**config.mk**
```make
export PLATFORM = asap7
export DESIGN_NAME = obstacle_scheduler
export DESIGN_NICKNAME = d
export VERILOG_FILES = /design/src/rtl/obstacle_scheduler_pkg.sv /design/src/rtl/obstacle_scheduler_slot.sv /design/src/rtl/obstacle_scheduler.sv
export SDC_FILE = /design/constraint.sdc
export NUM_CORES = 1
export LEC_CHECK = 0
export BUFFER_PORTS_ARGS = -buffer_cell BUFx3_ASAP7_75t_R
export CORE_MARGIN = 1.5
export CORE_UTILIZATION = 50
export CORNER = BC
export CTS_BUF_LIST = BUFx8_ASAP7_75t_R
export CTS_CLUSTER_SIZE = 12
export DETAILED_ROUTE_END_ITERATION = 7
export GPL_ROUTABILITY_DRIVEN = 0
export PLACE_DENSITY = 0.79
export RECOVER_POWER = 100
export REMOVE_ABC_BUFFERS = 1
export SYNTH_ARGS = -nofsm -noshare
export SYNTH_HDL_FRONTEND = slang
export SYNTH_SLANG_ARGS = --single-unit
```
**constraint.sdc**
```tcl
# times in ps, capacitances in fF
create_clock -name clk_i -period 350 [get_ports clk_i]
set_input_delay 70 -clock clk_i [delete_from_list [all_inputs] [get_ports clk_i]]
set_output_delay 70 -clock clk_i [all_outputs]
set_load 2 [all_outputs]
```
**src/rtl/obstacle_scheduler_pkg.sv**
```systemverilog
// Shared definitions for the runner-level obstacle logic: operating modes,
// obstacle types and the lane height each type runs in.
package obstacle_scheduler_pkg;

    typedef enum logic [1:0] {
        MODE_STOP       = 2'd0,
        MODE_RUN        = 2'd1,
        MODE_FREEZE     = 2'd2,
        MODE_FREEZE_ALT = 2'd3
    } mode_e;

    typedef enum logic [1:0] {
        OBS_HIGH_A     = 2'd0,
        OBS_HIGH_B     = 2'd1,
        OBS_LOW_CACTUS = 2'd2,
        OBS_LOW_ROCK   = 2'd3
    } obs_type_e;

    localparam logic [7:0] LANE_Y_HIGH_A = 8'd160;
    localparam logic [7:0] LANE_Y_HIGH_B = 8'd200;
    localparam logic [7:0] LANE_Y_LOW    = 8'd245;

    function automatic logic [7:0] lane_y(input obs_type_e t);
        case (t)
            OBS_HIGH_A: lane_y = LANE_Y_HIGH_A;
            OBS_HIGH_B: lane_y = LANE_Y_HIGH_B;
            default:    lane_y = LANE_Y_LOW;
        endcase
    endfunction

endpackage

```
**src/rtl/obstacle_scheduler_slot.sv**
```systemverilog
// One obstacle slot: occupancy, position, lane and type registers with
// load (spawn), scroll and left-margin retire behaviour.
module obstacle_scheduler_slot
    import obstacle_scheduler_pkg::*;
#(
    parameter int CORDW     = 10,
    parameter int X_SPAWN   = 780,
    parameter int X_DESPAWN = 80
) (
    input  logic             clk_i,
    input  logic             rst_ni,
    input  logic             clear_i,
    input  logic             load_i,
    input  logic [1:0]       type_i,
    input  logic             move_i,
    input  logic [2:0]       step_i,
    output logic             busy_o,
    output logic [CORDW-1:0] x_o,
    output logic [CORDW-1:0] y_o,
    output logic [1:0]       type_o,
    output logic             busy_next_o,
    output logic             retire_o
);

    localparam logic [CORDW-1:0] XSPAWN_C = CORDW'(X_SPAWN);
    localparam logic [CORDW:0]   XDESP_C  = (CORDW+1)'(X_DESPAWN);

    logic             busy_q, busy_d;
    logic [CORDW-1:0] x_q, x_d;
    logic [CORDW-1:0] y_q, y_d;
    logic [1:0]       type_q, type_d;
    logic [CORDW:0]   thresh_s;
    logic             retire_s;

    // Next-state: clear beats load; load only targets a free slot, so it never
    // coincides with a move of the same slot.
    always_comb begin
        busy_d   = busy_q;
        x_d      = x_q;
        y_d      = y_q;
        type_d   = type_q;
        retire_s = 1'b0;
        thresh_s = XDESP_C + (CORDW+1)'(step_i);
        if (clear_i) begin
            busy_d = 1'b0;
            x_d    = XSPAWN_C;
            y_d    = {CORDW{1'b0}};
            type_d = 2'd0;
        end else if (load_i) begin
            busy_d = 1'b1;
            x_d    = XSPAWN_C;
            type_d = type_i;
            y_d    = CORDW'(lane_y(obs_type_e'(type_i)));
        end else if (move_i && busy_q) begin
            if ({1'b0, x_q} > thresh_s) begin
                x_d = x_q - CORDW'(step_i);
            end else begin
                busy_d   = 1'b0;
                x_d      = XSPAWN_C;
                retire_s = 1'b1;
            end
        end else begin
            busy_d = busy_q;
        end
    end

    // Slot state registers with synchronous active-low reset.
    always_ff @(posedge clk_i) begin
        if (!rst_ni) begin
            busy_q <= 1'b0;
            x_q    <= XSPAWN_C;
            y_q    <= {CORDW{1'b0}};
            type_q <= 2'd0;
        end else begin
            busy_q <= busy_d;
            x_q    <= x_d;
            y_q    <= y_d;
            type_q <= type_d;
        end
    end

    assign busy_o      = busy_q;
    assign x_o         = x_q;
    assign y_o         = y_q;
    assign type_o      = type_q;
    assign busy_next_o = busy_d;
    assign retire_o    = retire_s;

endmodule

```
**src/rtl/obstacle_scheduler.sv**
```systemverilog
// Obstacle slot manager: spawn cooldown, lowest-free-slot allocation,
// per-slot scrolling, and registered event pulses / occupancy count.
module obstacle_scheduler
    import obstacle_scheduler_pkg::*;
#(
    parameter int NSLOT     = 3,
    parameter int CORDW     = 10,
    parameter int CDW       = 16,
    parameter int RANDW     = 13,
    parameter int X_SPAWN   = 780,
    parameter int X_DESPAWN = 80
) (
    input  logic                   clk_i,
    input  logic                   reset_ni,
    input  logic                   spawn_tick_i,
    input  logic                   move_tick_i,
    input  logic [1:0]             mode_i,
    input  logic [RANDW-1:0]       rand_i,
    input  logic [CDW-1:0]         spawn_gap_i,
    input  logic [2:0]             speed_i,
    output logic [NSLOT-1:0]       busy_o,
    output logic [NSLOT*CORDW-1:0] obs_x_o,
    output logic [NSLOT*CORDW-1:0] obs_y_o,
    output logic [NSLOT*2-1:0]     obs_type_o,
    output logic                   spawn_pulse_o,
    output logic [2:0]             spawn_idx_o,
    output logic                   despawn_pulse_o,
    output logic                   overflow_pulse_o,
    output logic [3:0]             active_count_o
);

    logic [CDW-1:0]   cooldown_q, cooldown_d;
    logic [2:0]       spawn_idx_q, spawn_idx_d;
    logic             spawn_pulse_q, spawn_pulse_d;
    logic             despawn_pulse_q, despawn_pulse_d;
    logic             overflow_pulse_q, overflow_pulse_d;
    logic [3:0]       active_count_q, active_count_d;

    logic [NSLOT-1:0] slot_busy_s, slot_busy_next_s, slot_retire_s;
    logic             free_found_s;
    logic [2:0]       free_idx_s;
    logic             alloc_s, clear_s, run_s, move_s;
    logic [2:0]       step_s;
    logic             unused_rand_s;

    assign unused_rand_s = ^rand_i;
    assign step_s        = (speed_i == 3'd0) ? 3'd1 : speed_i;
    assign move_s        = run_s & move_tick_i;

    for (genvar g = 0; g < NSLOT; g++) begin : g_slot
        obstacle_scheduler_slot #(
            .CORDW     (CORDW),
            .X_SPAWN   (X_SPAWN),
            .X_DESPAWN (X_DESPAWN)
        ) u_slot (
            .clk_i       (clk_i),
            .rst_ni      (reset_ni),
            .clear_i     (clear_s),
            .load_i      (alloc_s && (free_idx_s == 3'(g))),
            .type_i      (rand_i[1:0]),
            .move_i      (move_s),
            .step_i      (step_s),
            .busy_o      (slot_busy_s[g]),
            .x_o         (obs_x_o[g*CORDW +: CORDW]),
            .y_o         (obs_y_o[g*CORDW +: CORDW]),
            .type_o      (obs_type_o[g*2 +: 2]),
            .busy_next_o (slot_busy_next_s[g]),
            .retire_o    (slot_retire_s[g])
        );
    end

    // Lowest-index free slot, judged on registered occupancy so a slot
    // retiring this cycle only becomes allocatable next cycle.
    always_comb begin
        free_found_s = 1'b0;
        free_idx_s   = 3'd0;
        for (int i = NSLOT - 1; i >= 0; i--) begin
            if (!slot_busy_s[i]) begin
                free_found_s = 1'b1;
                free_idx_s   = 3'(i);
            end else begin
                free_found_s = free_found_s;
            end
        end
    end

    // Mode decode, spawn cooldown and allocation decision.
    always_comb begin
        cooldown_d       = cooldown_q;
        spawn_idx_d      = spawn_idx_q;
        spawn_pulse_d    = 1'b0;
        overflow_pulse_d = 1'b0;
        alloc_s          = 1'b0;
        clear_s          = 1'b0;
        run_s            = 1'b0;
        case (mode_e'(mode_i))
            MODE_STOP: begin
                clear_s    = 1'b1;
                cooldown_d = {CDW{1'b0}};
            end
            MODE_RUN: begin
                run_s = 1'b1;
                if (spawn_tick_i) begin
                    if (cooldown_q < spawn_gap_i) begin
                        cooldown_d = cooldown_q + {{(CDW-1){1'b0}}, 1'b1};
                    end else if (free_found_s) begin
                        alloc_s       = 1'b1;
                        cooldown_d    = {CDW{1'b0}};
                        spawn_pulse_d = 1'b1;
                        spawn_idx_d   = free_idx_s;
                    end else begin
                        overflow_pulse_d = 1'b1;
                    end
                end else begin
                    cooldown_d = cooldown_q;
                end
            end
            default: begin
                run_s = 1'b0;
            end
        endcase
    end

    // Despawn pulse and occupancy count follow the slots' next state so they
    // line up with the registered slot outputs.
    always_comb begin
        despawn_pulse_d = |slot_retire_s;
        active_count_d  = 4'd0;
        for (int i = 0; i < NSLOT; i++) begin
            active_count_d = active_count_d + 4'(slot_busy_next_s[i]);
        end
    end

    // Scheduler registers with synchronous active-low reset.
    always_ff @(posedge clk_i) begin
        if (!reset_ni) begin
            cooldown_q       <= {CDW{1'b0}};
            spawn_idx_q      <= 3'd0;
            spawn_pulse_q    <= 1'b0;
            despawn_pulse_q  <= 1'b0;
            overflow_pulse_q <= 1'b0;
            active_count_q   <= 4'd0;
        end else begin
            cooldown_q       <= cooldown_d;
            spawn_idx_q      <= spawn_idx_d;
            spawn_pulse_q    <= spawn_pulse_d;
            despawn_pulse_q  <= despawn_pulse_d;
            overflow_pulse_q <= overflow_pulse_d;
            active_count_q   <= active_count_d;
        end
    end

    assign busy_o           = slot_busy_s;
    assign spawn_pulse_o    = spawn_pulse_q;
    assign spawn_idx_o      = spawn_idx_q;
    assign despawn_pulse_o  = despawn_pulse_q;
    assign overflow_pulse_o = overflow_pulse_q;
    assign active_count_o   = active_count_q;

endmodule
```
[Yosys cells after proc, flatten, opt, wreduce, memory -nomap -nowiden]
Index checks and enable logic that the tools add are counted.
Storage, ports and cells
  bits in registers: 89
  input bits: 38
  output and inout bits: 79
  word-level logic and storage cells: 105
Cells by class
  add/sub/neg operators: 7
  $lt $le $gt $ge: 4
  eq/ne operators: 6
  mux-type cells: 46
  bitwise gates (word level): 5
  reductions and logical operators: 19
Operators with widths (count)
  $mux W16: 3
  $mux W1: 34
  $gt A10 B11 Y1: 3
  $pmux W16 S2: 1
  $mux W10: 3
  $sub A10 B3 Y10: 3
  $add A16 B1 Y16 const B: 1
  $lt A16 B16 Y1: 1
  $pmux W7 S2: 1
  $reduce_or A3 Y1: 4
  $mux W3: 3
  $add A7 B3 Y8 const A: 1
  $logic_and A1 B1 Y1: 6
  $logic_not A3 Y1: 2
  $eq A2 B1 Y1 const B: 2
  $logic_not A2 Y1: 2
  $not A1 Y1: 4
  $reduce_and A4 Y1: 1
  $reduce_or A4 Y1: 1
  $add A2 B1 Y3: 1
  $eq A3 B1 Y1 const B: 1
  $eq A3 B2 Y1 const B: 1
  $ne A3 B3 Y1 const B: 1
  $reduce_and A3 Y1: 1
  6 further kinds: 6

[Longest topological paths before layout]
Gate-level depths: netlist of run 1.
  word-level depth: 12
  depth in mapped cells: 17
  gate-level depth less buffers: 14

[Modules after synthesis]
From an unflattened synthesis of run 1, not the netlist that was laid out.
Second synthesis, totals
  cell total of the unflattened synthesis: 624
  area, all modules: 75.160 µm²
Modules (own cells, without submodules)
  obstacle_scheduler_slot (g_slot[0].u_slot ...): times used 2, cells each 151, area an instance 18.619 µm², sequential area each 4.957 µm²
  obstacle_scheduler: times used 1, cells each 204, area an instance 23.590 µm², sequential area each 6.707 µm²
  obstacle_scheduler_slot (g_slot[2].u_slot): times used 1, cells each 118, area an instance 14.332 µm², sequential area each 4.957 µm²

[Worst setup path after synthesis of run 1]
No wires, ideal clock.
  path type: input -> register
  start point: input speed_i[1]
  end point: register active_count_q[0] (netlist: active_count_o[0])
  library setup time: 15.0 ps
  arrival time: 351.9 ps
  required time: 335.0 ps
  slack: -16.9 ps
  stages: 17
  buffers on the path: 3
  path through: BUFx2 INVx1 AO21x1 BUFx3 NAND2x1 FAx1 FAx1 INVx1 AO21x1 AO21x1 NAND2x1 AO21x1 OA211x2 BUFx3 FAx1 INVx1 AND2x2
Between the ends
  word-level cells in the longest chain between the ends: 10
  elaborated cells between the ends (all ways): 20
  classes of those cells: add/sub (3); order compare (3); mux (13); reduce/logical (1)
Ends and longest elaborated chain
  start, declared: line obstacle_scheduler.sv:20  | input logic [2:0] speed_i,
  $logic_not A3 Y1: line obstacle_scheduler.sv:47  | assign step_s = (speed_i == 3'd0) ? 3'd1 : speed_i;
  $mux W3 *: line obstacle_scheduler.sv:47
  $add A7 B3 Y8 *: line obstacle_scheduler_slot.sv:43  | thresh_s = XDESP_C + (CORDW+1)'(step_i);
  $gt A10 B11 Y1 *: line obstacle_scheduler_slot.sv:55  | if ({1'b0, x_q} > thresh_s) begin
  $mux W1 *: line obstacle_scheduler_slot.sv:55
  $mux W1 *: line obstacle_scheduler_slot.sv:54  | end else if (move_i && busy_q) begin
  $mux W1 *: line obstacle_scheduler_slot.sv:49  | end else if (load_i) begin
  $mux W1 *: line obstacle_scheduler_slot.sv:44  | if (clear_i) begin
  via g_slot[1].u_slot.busy_next_o: line obstacle_scheduler_slot.sv:21  | output logic busy_next_o,
  $add A1 B1 Y2 *: line obstacle_scheduler.sv:130  | active_count_d = active_count_d + 4'(slot_busy_next_s[i]);
  $add A2 B1 Y3 *: line obstacle_scheduler.sv:130
  end signal, assigned: line obstacle_scheduler.sv:149  | active_count_q <= active_count_d;
  end, declared: line obstacle_scheduler.sv:37  | logic [3:0] active_count_q, active_count_d;
Mark *: on every way through the listed nets, which the timed path passes. The rest lies on a longest branch.
A chain may end at the register's enable or synchronous reset.

[Worst setup path in the final report of run 1]
  start point: register cooldown_q[7]
  end point: register g_slot[1].u_slot.x_q[1]
Between the ends
  word-level cells in the longest chain between the ends: 6
Ends and longest elaborated chain
  start, declared: line obstacle_scheduler.sv:32  | logic [CDW-1:0] cooldown_q, cooldown_d;
  start signal, assigned: line obstacle_scheduler.sv:137  | cooldown_q <= {CDW{1'b0}};
  start signal, assigned: line obstacle_scheduler.sv:144  | cooldown_q <= cooldown_d;
  $lt A16 B16 Y1: line obstacle_scheduler.sv:104  | if (cooldown_q < spawn_gap_i) begin
  $mux W1: line obstacle_scheduler.sv:104
  $mux W1: line obstacle_scheduler.sv:103  | if (spawn_tick_i) begin
  $mux W1
  $logic_and A1 B1 Y1: line obstacle_scheduler.sv:59  | .load_i (alloc_s && (free_idx_s == 3'(g))),
  $reduce_or A3 Y1 (no source line)
  end signal, assigned: line obstacle_scheduler_slot.sv:71  | x_q <= XSPAWN_C;
  end signal, assigned: line obstacle_scheduler_slot.sv:76  | x_q <= x_d;
  end, declared: line obstacle_scheduler_slot.sv:29  | logic [CORDW-1:0] x_q, x_d;
Every way passes these cells.

==> key figures, run 1 <==
Clocking
  – Post-CTS sizing: 0
  – Clk sink count: 74
  – Clock Path Buffers: 2
  – Worst-Skew Late Latency: 41 ps
  – CTS buffer count: 9
  – Depth of the CTS H-tree: 3
  – Clock-pin transition on the worst setup and hold timing paths: 13 ps
  – Cts hold-fix bufs: 0
  – Setup bufs post-CTS: 0
  – CTS tree: done
  – CTS root buf: BUFx8

Synthesis
  – Synth Warn #: 1
  – Register area share after synthesis: 34.1%
  – Post-synth cell types: 37
  – #FFs+latches synth: 74
  – Synth area leader: DFFHQNx1
  – Post-synthesis cell area: 63.2 µm²
  – Syn Inst Count: 512
  – Syn Area/Cell: 0.123 µm²
  – Ys async rst share: 0%
  – Top_reg_cell synth: DFFHQNx1
  – Yosys top cell area share: 34.1%
  – Top cells by area, synth: DFFHQNx1 (34%), OA211x2 (6.5%), INVx1 (5.5%)

Pwr
  – Overall power: 649 µW
  – IR drop worst, VDD: 6.18 mV
  – P_leak: 0.0502 µW
  – Pwr Density: 8890 mW/mm²

Die
  – CORE AREA: 124 µm²
  – Die Y: 14.2 µm
  – Top Ports: 117
  – Die area: 203 µm²
  – Die Span X: 14.2 µm
  – Row count: 41
  – Initial Util: 51.1%

Drt
  – Drt wl/cell: 1.84 µm
  – Antenna-violating nets left: 0
  – Initial drt markers: 70
  – Pre-antenna DRT Iters: 4
  – Total wire length: 1.25 mm
  – DRC: 0
  – Via count: 4623
  – Detail-routed via count per cell: 6.78

Global route
  – First-pass GRT wire length: 2.02 mm
  – Total gr overflow: 0
  – Vias in the first global route: 4362
  – GRT Overall Usage: 7.64%
  – Largest net degree at the start of global routing: 23

Timing
  – Hold Fails Final Rpt: 0
  – Slew Viols, Final: 0
  – Worst Tran Pin Value: 77.4 ps
  – Final Cycle Share: 89.1%
  – Post-layout min period: 312 ps
  – Worst hold slack: 37.2 ps
  – Unrepaired setup endpoints after global routing: no
  – Rel. slew slack: 75.8%
  – Final setup fails: 0
  – Slack of the critical path: 38.0 ps
  – Sum Neg Setup Slack: 0 ps
  – Clock Skew: 2.86 ps
  – Max frequency: 3.21 GHz

Placement
  – I/O Buffers: 93
  – Detail Placement HPWL: 999 µm
  – Pre-CTS setup slack: 6.72 ps

Critical path
  – Most used cell, CP: OA211x2
  – R2r endpoint: g_slot[1].u_slot.x_o[1]
  – Critical Path Sink: g_slot[1].u_slot.x_o[1]
  – CP Capture Type: flip-flop
  – Worst path depth: 9
  – Worst Path Max Fanout: 9
  – Worst EP arrival: 345 ps
  – Worst path top cell family by delay: compound AO/OA/AOI/OAI gates
  – CP max stage cell: DFFHQNx1
  – Kind of critical path: flip-flop to flip-flop
  – CP bufs+invs: 1
  – CP required: 383 ps
  – Crit path launch: cooldown_q[7]
  – Worst-case reg-to-reg path depth: 9
  – R2R setup slack: 38 ps
  – Worst setup SP type: flip-flop
  – Crit Reg-Reg Startpoint: cooldown_q[7]
  – Worst-path cell chain: XOR2x2 > OA211x2 > OA211x2 > AO221x1 > AO32x1 > BUFx2 > NAND3x2 > AND3x1 > OA211x2
  – Critical Path Max Stage Delay: 53 ps

Final layout
  – Layout cell share with drive strength beyond 1: 43.8%
  – Layout area overhead: 15.5%
  – Commonest non-fill, non-tap cells in the layout: INVx1 (80), BUFx2 (75), DFFHQNx1 (74)
  – Finished Core Util: 59.0%
  – Flip-flop and latch area: 21.6 µm²
  – Multi-input gate area: 34.7 µm²
  – Final #Nets: 638
  – Commonest non-fill, non-tap cell in the layout: INVx1
  – Number of inserted diodes: 0
  – Filler cells: 700

Run status
  – Run status: finished, final reports clean

Flow run
  – Max-cap violations: 0

Worst hold path
  – Hold_sp: g_slot[0].u_slot.y_o[7]
  – Class of the worst hold path: flip-flop to flip-flop
how the worst min path moves through the flow:
stage                                          to  cells after the start
after floorplan           g_slot[0].u_slot.y_o[7]                      1
after global placement    g_slot[0].u_slot.y_o[7]                      1
after detailed placement  g_slot[0].u_slot.y_o[7]                      1
after CTS                 g_slot[0].u_slot.y_o[7]                      1
after global routing      g_slot[0].u_slot.y_o[7]                      1
final                     g_slot[0].u_slot.y_o[7]                      1
synth_stat cells (6+ instances only):
cell / number
XOR2x2: 10
INVx1: 80
DFFHQNx1: 74
AO221x1: 6
OA21x2: 25
AOI21x1: 7
OA211x2: 35
OR3x1: 13
AO32x1: 7
XNOR2x2: 20
AND4x1: 8
OAI21x1: 13
AND2x2: 27
OR2x2: 18
NOR2x1: 22
BUFx2: 37
AO21x1: 20
NAND2x1: 19
AND3x1: 28
sequential cells by signal, summed over array words and instances (netlist names):
name	cells
g_slot.u_slot.busy_o	3
despawn_pulse_o	1
g_slot.u_slot.x_o	30
g_slot.u_slot.y_o	13
overflow_pulse_o	1
spawn_pulse_o	1
spawn_idx_o	2
cooldown_q	16
active_count_o	2
g_slot.u_slot.type_o	5
stage by stage:
step                instance area (µm²)  std cells
CTS                                74.1        682
global placement                   71.8        666
global route                       73.0        682
finish                             73.0        682
floorplan                          60.3        480
detailed placement                 71.8        666
kinds of logic after synthesis:
group	Yosys count	share of synthesized area (%)
simple gates	153	22.8
compound gates	123	22.3
buf+inv	123	10.8
flops	74	34.1
xor+xnor	31	7.89
fa+ha+maj	7	2.03
other cells	1	0.0692
layout make-up:
type                            instances  share of cell area [%]
Sequential cell                        74                    29.6
Multi-Input combinational cell        314                    47.6
Timing Repair Buffer                  104                    11.0
Tap cell                               82                    3.28
Clock inverter                          6                   0.679
Clock buffer                           10                    2.40
Tie cell                               12                   0.719
Inverter                               80                    4.80
power by group:
group          switching, µW  internal (µW)  leakage [µW]  total, µW
clock network            128            139       0.00188        267
registers               1.17            320        0.0117        321
logic                   32.9           28.2        0.0366       61.2
total                    162            487        0.0502        649
metal layers:
| layer | global-route usage, % | vias to the layer above | wire (µm) |
|---|---|---|---|
| M1 | - | 1844 | - |
| M2 | 16.6 | 2438 | 478 |
| M3 | 15.2 | 277 | 604 |
| M4 | 3.12 | 64 | 123 |
| M5 | 2.49 | 0 | 48 |
| M6 | 0 | 0 | 0 |
| M7 | 0 | - | 0 |
Note: power is estimated with default switching activity, not from simulation.
==> inputs of run 2 (changes only) <==
--- a/config.mk
+++ b/config.mk
@@ -6,14 +6,16 @@
 export NUM_CORES = 1
 export LEC_CHECK = 0
 export BUFFER_PORTS_ARGS = -buffer_cell BUFx3_ASAP7_75t_R
+export CELL_PAD_IN_SITES_DETAIL_PLACEMENT = 1
+export CELL_PAD_IN_SITES_GLOBAL_PLACEMENT = 1
 export CORE_MARGIN = 1.5
-export CORE_UTILIZATION = 50
+export CORE_UTILIZATION = 39
 export CORNER = BC
 export CTS_BUF_LIST = BUFx8_ASAP7_75t_R
 export CTS_CLUSTER_SIZE = 12
 export DETAILED_ROUTE_END_ITERATION = 7
 export GPL_ROUTABILITY_DRIVEN = 0
-export PLACE_DENSITY = 0.79
+export PLACE_DENSITY = 0.8
 export RECOVER_POWER = 100
 export REMOVE_ABC_BUFFERS = 1
 export SYNTH_ARGS = -nofsm -noshare
==> key figures, run 2 (synthesis results as in run 1) <==
Final layout
  – Final Cell Area: 73.1 µm² (+0.18%)
  – Number of inserted diodes: 0 (unchanged)
  – Filler cells: 1122 (+60%)
  – Final #Nets: 637 (-0.16%)
  – Commonest non-fill, non-tap cells in the layout: INVx1 (82), DFFHQNx1 (74), BUFx2 (74)
  – Layout cell share with drive strength beyond 1: 43.4% (-0.43 points)
  – Max FFs per register: 30 (unchanged)
  – Flip-flop and latch area: 21.6 µm² (unchanged)
  – Multi-input gate area: 34.7 µm² (unchanged)
  – Commonest non-fill, non-tap cell in the layout: INVx1
  – Layout area overhead: 15.7%
  – Post-route insts no fill: 691 (+1.3%)

Worst hold path
  – Class of the worst hold path: flip-flop to flip-flop
  – Hold Path End: g_slot[0].u_slot.y_o[7]
  – Worst Hold Depth: 1 (unchanged)
  – Hold_sp: g_slot[0].u_slot.y_o[7]

Critical path
  – Worst EP arrival: 360 ps (+15 ps)
  – Crit path launch: cooldown_q[7]
  – R2r endpoint: g_slot[1].u_slot.x_o[1]
  – R2R setup slack: 23 ps (-15 ps)
  – Most used cell, CP: OA211x2
  – Critical Path Max Stage Delay: 52 ps (-2 ps)
  – Worst-case reg-to-reg path depth: 9 (unchanged)
  – CP required: 383 ps (about the same)
  – Kind of critical path: flip-flop to flip-flop
  – Crit Reg-Reg Startpoint: cooldown_q[7]
  – CP max stage cell: DFFHQNx1
  – Worst setup SP type: flip-flop
  – CP bufs+invs: 1 (unchanged)
  – Worst path top cell family by delay: compound AO/OA/AOI/OAI gates
  – CP Capture Type: flip-flop
  – Worst-path cell chain: XOR2x2 > OA211x2 > OA211x2 > AO221x1 > AO32x1 > BUFx2 > NAND3x2 > AND3x1 > OA211x2
  – Worst Path Max Fanout: 11 (+2)

Global route
  – First-pass GRT wire length: 2.24 mm (+11%)
  – GRT Overall Usage: 7.01% (-0.64 points)
  – Vias in the first global route: 4591 (+5.2%)
  – Largest net degree at the start of global routing: 25 (+8.7%)
  – Total gr overflow: 0 (unchanged)

Clocking
  – Clock Path Buffers: 2 (unchanged)
  – Clk sink count: 74 (unchanged)
  – Depth of the CTS H-tree: 3 (unchanged)
  – CTS tree: done
  – Post-CTS sizing: 0 (unchanged)
  – Worst-Skew Late Latency: 42 ps (about the same)
  – CTS buffer count: 9 (unchanged)
  – Clock-pin transition on the worst setup and hold timing paths: 12 ps (about the same)
  – Cts hold-fix bufs: 0 (unchanged)
  – Setup bufs post-CTS: 0 (unchanged)
  – CTS root buf: BUFx8

Timing
  – Post-layout min period: 327 ps (+15.1 ps)
  – Worst Tran Pin Value: 89.6 ps (+12.2 ps)
  – Hold Fails Final Rpt: 0 (unchanged)
  – Clock Skew: 3.46 ps (+0.598 ps)
  – Max frequency: 3.06 GHz (-4.6%)
  – Unrepaired setup endpoints after global routing: no
  – Slew Viols, Final: 0 (unchanged)
  – Rel. slew slack: 72.0% (-3.8 points)
  – Final setup fails: 0 (unchanged)
  – Final Cycle Share: 93.5% (+4.3 points)

Flow run
  – Max-cap violations: 0 (unchanged)

Placement
  – Dpl cell area: 72.1 µm² (+0.37%)
  – I/O Buffers: 93 (unchanged)
  – Placed cell count: 675 (+1.4%)
  – Detail Placement HPWL: 1.12 mm (+12%)

Drt
  – Total wire length: 1.41 mm (+12%)
  – Via count: 4644 (+0.45%)
  – Drt wl/cell: 2.04 µm (+11%)
  – Detail-routed via count per cell: 6.72 (-0.85%)
  – Pre-antenna DRT Iters: 3 (-1)
  – DRC: 0 (unchanged)
  – Initial drt markers: 153 (+120%)
  – Antenna-violating nets left: 0 (unchanged)

Pwr
  – P_leak: 0.0500 µW (-0.33%)
  – Pwr Density: 8820 mW/mm² (-0.83%)
  – IR drop worst, VDD: 2.40 mV (-61%)

Die
  – Top Ports: 117 (unchanged)
  – CORE AREA: 158 µm² (+27%)
  – Die Span X: 15.7 µm (+10%)
  – Row count: 46 (+12%)
  – Die Y: 15.7 µm (+10%)
  – Initial Util: 40.1% (-11 points)
  – Die area: 247 µm² (+22%)

Run status
  – Run status: finished, final reports clean
-- run 2: changes by cell type in the layout (fill, tap and decap cells not counted) --
| cell | change |
|---|---|
| INVx5 | -1 |
| BUFx2 | -1 |
| INVx1 | +2 |
| INVx3 | -1 |
-- run 2: report_power, final --
| group | internal (µW) | total (µW) | switching, µW |
|---|---|---|---|
| Clock | 136 | 262 | 125 |
| Sequential | 320 | 321 | 1.20 |
| Combinational | 28.3 | 61.9 | 33.6 |
-- run 2: worst max path at each step --
| stage | to | cells after the start |
|---|---|---|
| after floorplan | active_count_o[0] | 11 |
| after global placement | g_slot[1].u_slot.x_o[1] | 10 |
| after detailed placement | g_slot[1].u_slot.x_o[1] | 10 |
| after CTS | g_slot[1].u_slot.x_o[1] | 9 |
| after global routing | g_slot[1].u_slot.x_o[1] | 9 |
| final | g_slot[1].u_slot.x_o[1] | 9 |
-- run 2: worst reg2reg max path: stages (launching register included) --
cell,delay [ps]
DFFHQNx1,52
XOR2x2,28
OA211x2,29
OA211x2,29
AO221x1,22
AO32x1,31
BUFx2,33
NAND3x2,22
AND3x1,44
OA211x2,29
-- run 2: cell type report --
class                           instances  share of cell area [%]
Sequential cell                        74                    29.5
Tap cell                               92                    3.67
Tie cell                               12                   0.718
Multi-Input combinational cell        314                    47.5
Clock buffer                           10                    2.39
Timing Repair Buffer                  103                    10.8
Inverter                               80                    4.79
Clock inverter                          6                   0.558
-- run 2: layer usage --
metal / track usage (%) / up-vias / routed length (µm)
M1: - / 1842 / -
M2: 14.4 / 2535 / 549
M3: 14.9 / 197 / 707
M4: 2.54 / 70 / 100
M5: 1.99 / 0 / 52
M6: 0 / 0 / 0
M7: 0 / - / 0
-- run 2: stage by stage --
| step | setup WS, ps | util [%] | total power (µW) | TNS, ps | hold slack (ps) |
|---|---|---|---|---|---|
| 3_3_place_gp | 6.02 | 45.7 | 393 | 0 | 36.5 |
| 3_5_place_dp | 2.32 | 45.7 | 394 | 0 | 36.8 |
| 6_report | 22.9 | 46.4 | 644 | 0 | 36.9 |
| 5_1_grt | 13.0 | 46.4 | 662 | 0 | 38.8 |
| 2_1_floorplan | -5.68 | - | 371 | -5.68 | 35.4 |
| 4_1_cts | 31.7 | 47.1 | 650 | 0 | 37.1 |
==> inputs of run 3 (changes only) <==
--- a/config.mk
+++ b/config.mk
@@ -8,6 +8,7 @@
 export BUFFER_PORTS_ARGS = -buffer_cell BUFx3_ASAP7_75t_R
 export CELL_PAD_IN_SITES_DETAIL_PLACEMENT = 1
 export CELL_PAD_IN_SITES_GLOBAL_PLACEMENT = 1
+export CORE_ASPECT_RATIO = 1.4
 export CORE_MARGIN = 1.5
 export CORE_UTILIZATION = 39
 export CORNER = BC
==> key figures, run 3 (synthesis results as in run 1) <==
Critical path
  – Worst path top cell family by delay: compound AO/OA/AOI/OAI gates
  – Crit path launch: cooldown_q[7]
  – Most used cell, CP: OA211x2
  – CP required: 384 ps (about the same)
  – Worst path depth: 9 (unchanged)
  – Worst-path cell chain: XOR2x2 > OA211x2 > OA211x2 > AO221x1 > AO32x1 > BUFx2 > NAND3x2 > AND3x1 > OA211x2
  – Worst Path Max Fanout: 9 (-2)
  – Crit Reg-Reg Startpoint: cooldown_q[7]
  – Kind of critical path: flip-flop to flip-flop
  – CP max stage cell: DFFHQNx1
  – CP bufs+invs: 1 (unchanged)
  – Worst EP arrival: 343 ps (-17 ps)
  – CP Capture Type: flip-flop
  – R2R setup slack: 40 ps (+18 ps)
  – Critical Path Max Stage Delay: 52 ps (about the same)
  – R2r endpoint: g_slot[1].u_slot.x_o[1]
  – Critical Path Sink: g_slot[1].u_slot.x_o[1]
  – Worst-case reg-to-reg path depth: 9 (unchanged)
  – Worst setup SP type: flip-flop

Flow run
  – Max-cap violations: 0 (unchanged)

Die
  – Row count: 55 (+20%)
  – Die Span X: 13.8 µm (-13%)
  – Initial Util: 39.8% (-0.29 points)
  – Top Ports: 117 (unchanged)
  – Die Y: 18.1 µm (+15%)
  – CORE AREA: 159 µm² (+0.74%)
  – Die area: 248 µm² (+0.44%)

Final layout
  – Post-route insts no fill: 710 (+2.7%)
  – Filler cells: 1140 (+1.6%)
  – Layout cell share with drive strength beyond 1: 43.7% (+0.26 points)
  – Flip-flop and latch area: 21.6 µm² (unchanged)
  – Layout area overhead: 16.6%
  – Number of inserted diodes: 0 (unchanged)
  – Commonest non-fill, non-tap cells in the layout: INVx1 (81), BUFx2 (75), DFFHQNx1 (74)
  – Multi-input gate area: 34.7 µm² (unchanged)
  – Final #Nets: 638 (+0.16%)
  – Commonest non-fill, non-tap cell in the layout: INVx1
  – Finished Core Util: 46.4% (about the same)
  – Max FFs per register: 30 (unchanged)

Clocking
  – Clock-pin transition on the worst setup and hold timing paths: 12 ps (about the same)
  – Depth of the CTS H-tree: 3 (unchanged)
  – CTS root buf: BUFx8
  – CTS buffer count: 9 (unchanged)
  – Clock Path Buffers: 2 (unchanged)
  – Post-CTS sizing: 0 (unchanged)
  – Worst-Skew Late Latency: 41 ps (about the same)
  – Setup bufs post-CTS: 0 (unchanged)
  – CTS tree: done
  – Clk sink count: 74 (unchanged)
  – Cts hold-fix bufs: 0 (unchanged)

Timing
  – Clock Skew: 2.66 ps (-0.805 ps)
  – Post-layout min period: 310 ps (-17.6 ps)
  – Worst Tran Pin Value: 77.1 ps (-12.6 ps)
  – Sum Neg Setup Slack: 0 ps (unchanged)
  – Final setup fails: 0 (unchanged)
  – Max frequency: 3.23 GHz (+5.7%)
  – Slew Viols, Final: 0 (unchanged)
  – Rel. slew slack: 75.9% (+3.9 points)
  – Final Cycle Share: 88.4% (-5.0 points)
  – Hold Fails Final Rpt: 0 (unchanged)
  – Unrepaired setup endpoints after global routing: no

Drt
  – Pre-antenna DRT Iters: 3 (unchanged)
  – Drt wl/cell: 2.03 µm (-0.67%)
  – Initial drt markers: 89 (-42%)
  – DRC: 0 (unchanged)
  – Via count: 4605 (-0.84%)
  – Detail-routed via count per cell: 6.49 (-3.5%)
  – Antenna-violating nets left: 0 (unchanged)
  – Total wire length: 1.44 mm (+2.1%)

Placement
  – I/O Buffers: 93 (unchanged)
  – Placed cell count: 694 (+2.8%)
  – Detail Placement HPWL: 1.16 mm (+4.0%)

Global route
  – Largest net degree at the start of global routing: 23 (-8.0%)
  – First-pass GRT wire length: 2.28 mm (+1.9%)
  – Vias in the first global route: 4712 (+2.6%)
  – GRT Overall Usage: 6.98% (-0.026 points)
  – Total gr overflow: 0 (unchanged)

Pwr
  – Sw power: 160 µW (-0.16%)
  – IR drop worst, VDD: 2.92 mV (+22%)
  – Cell internal pwr: 484 µW (about the same)
  – Sw frac: 24.8% (about the same)
  – Pwr Density: 8740 mW/mm² (-0.89%)
  – Sequential power share: 49.9% (about the same)
  – Combinational Power Share: 9.6% (about the same)
  – P_leak: 0.0501 µW (+0.11%)
  – Clock network fraction of total power: 40.5% (about the same)

Worst hold path
  – Class of the worst hold path: flip-flop to flip-flop

Run status
  – Run status: finished, final reports clean
[run 3: power by group through the flow]
stage | sequential (µW) | combinational, µW | clock, µW
4_1_cts | 321 | 62.5 | 263
2_1_floorplan | 331 | 40.1 | 0
6_report | 321 | 62.0 | 261
5_1_grt | 321 | 64.9 | 274
3_5_place_dp | 331 | 62.3 | 0
3_3_place_gp | 331 | 61.1 | 0
[run 3: area by class of cell]
type | instances | area share [%]
tie | 12 | 0.712
timing repair buffer | 104 | 10.9
multi-input combinational | 314 | 47.1
clock inverter | 6 | 0.534
sequential | 74 | 29.3
inverter | 80 | 4.75
clock buffer | 10 | 2.37
tap | 110 | 4.35
[run 3: worst min path at each step]
| stage | from | endpoint | slack [ps] | depth (start not counted) |
|---|---|---|---|---|
| after floorplan | g_slot[0].u_slot.y_o[7] | g_slot[0].u_slot.y_o[7] | 35 | 1 |
| after global placement | g_slot[0].u_slot.y_o[7] | g_slot[0].u_slot.y_o[7] | 36 | 1 |
| after detailed placement | g_slot[0].u_slot.y_o[7] | g_slot[0].u_slot.y_o[7] | 37 | 1 |
| after CTS | g_slot[0].u_slot.y_o[7] | g_slot[0].u_slot.y_o[7] | 37 | 1 |
| after global routing | g_slot[0].u_slot.y_o[7] | g_slot[0].u_slot.y_o[7] | 38 | 1 |
| final | g_slot[0].u_slot.y_o[7] | g_slot[0].u_slot.y_o[7] | 37 | 1 |
[run 3: layer usage]
metal | global-route usage, % | up-vias | routed length, µm
M3 | 15.8 | 194 | 771
M4 | 2.08 | 71 | 85
M2 | 13.0 | 2496 | 517
M5 | 2.75 | 0 | 64
M6 | 0 | 0 | 0
M7 | 0 | - | 0
M1 | - | 1844 | -
[run 3: per-stage QoR]
step	setup WS [ps]	instance area [µm²]	hold slack, ps	total power [µW]
after floorplan	-5.68	60.3	35.4	371
after global placement	8.26	72.6	36.5	392
after detailed placement	5.99	72.6	36.8	394
after CTS	43.3	74.8	37.1	646
after global routing	33.8	73.7	38.2	659
final	40.5	73.7	37.0	644
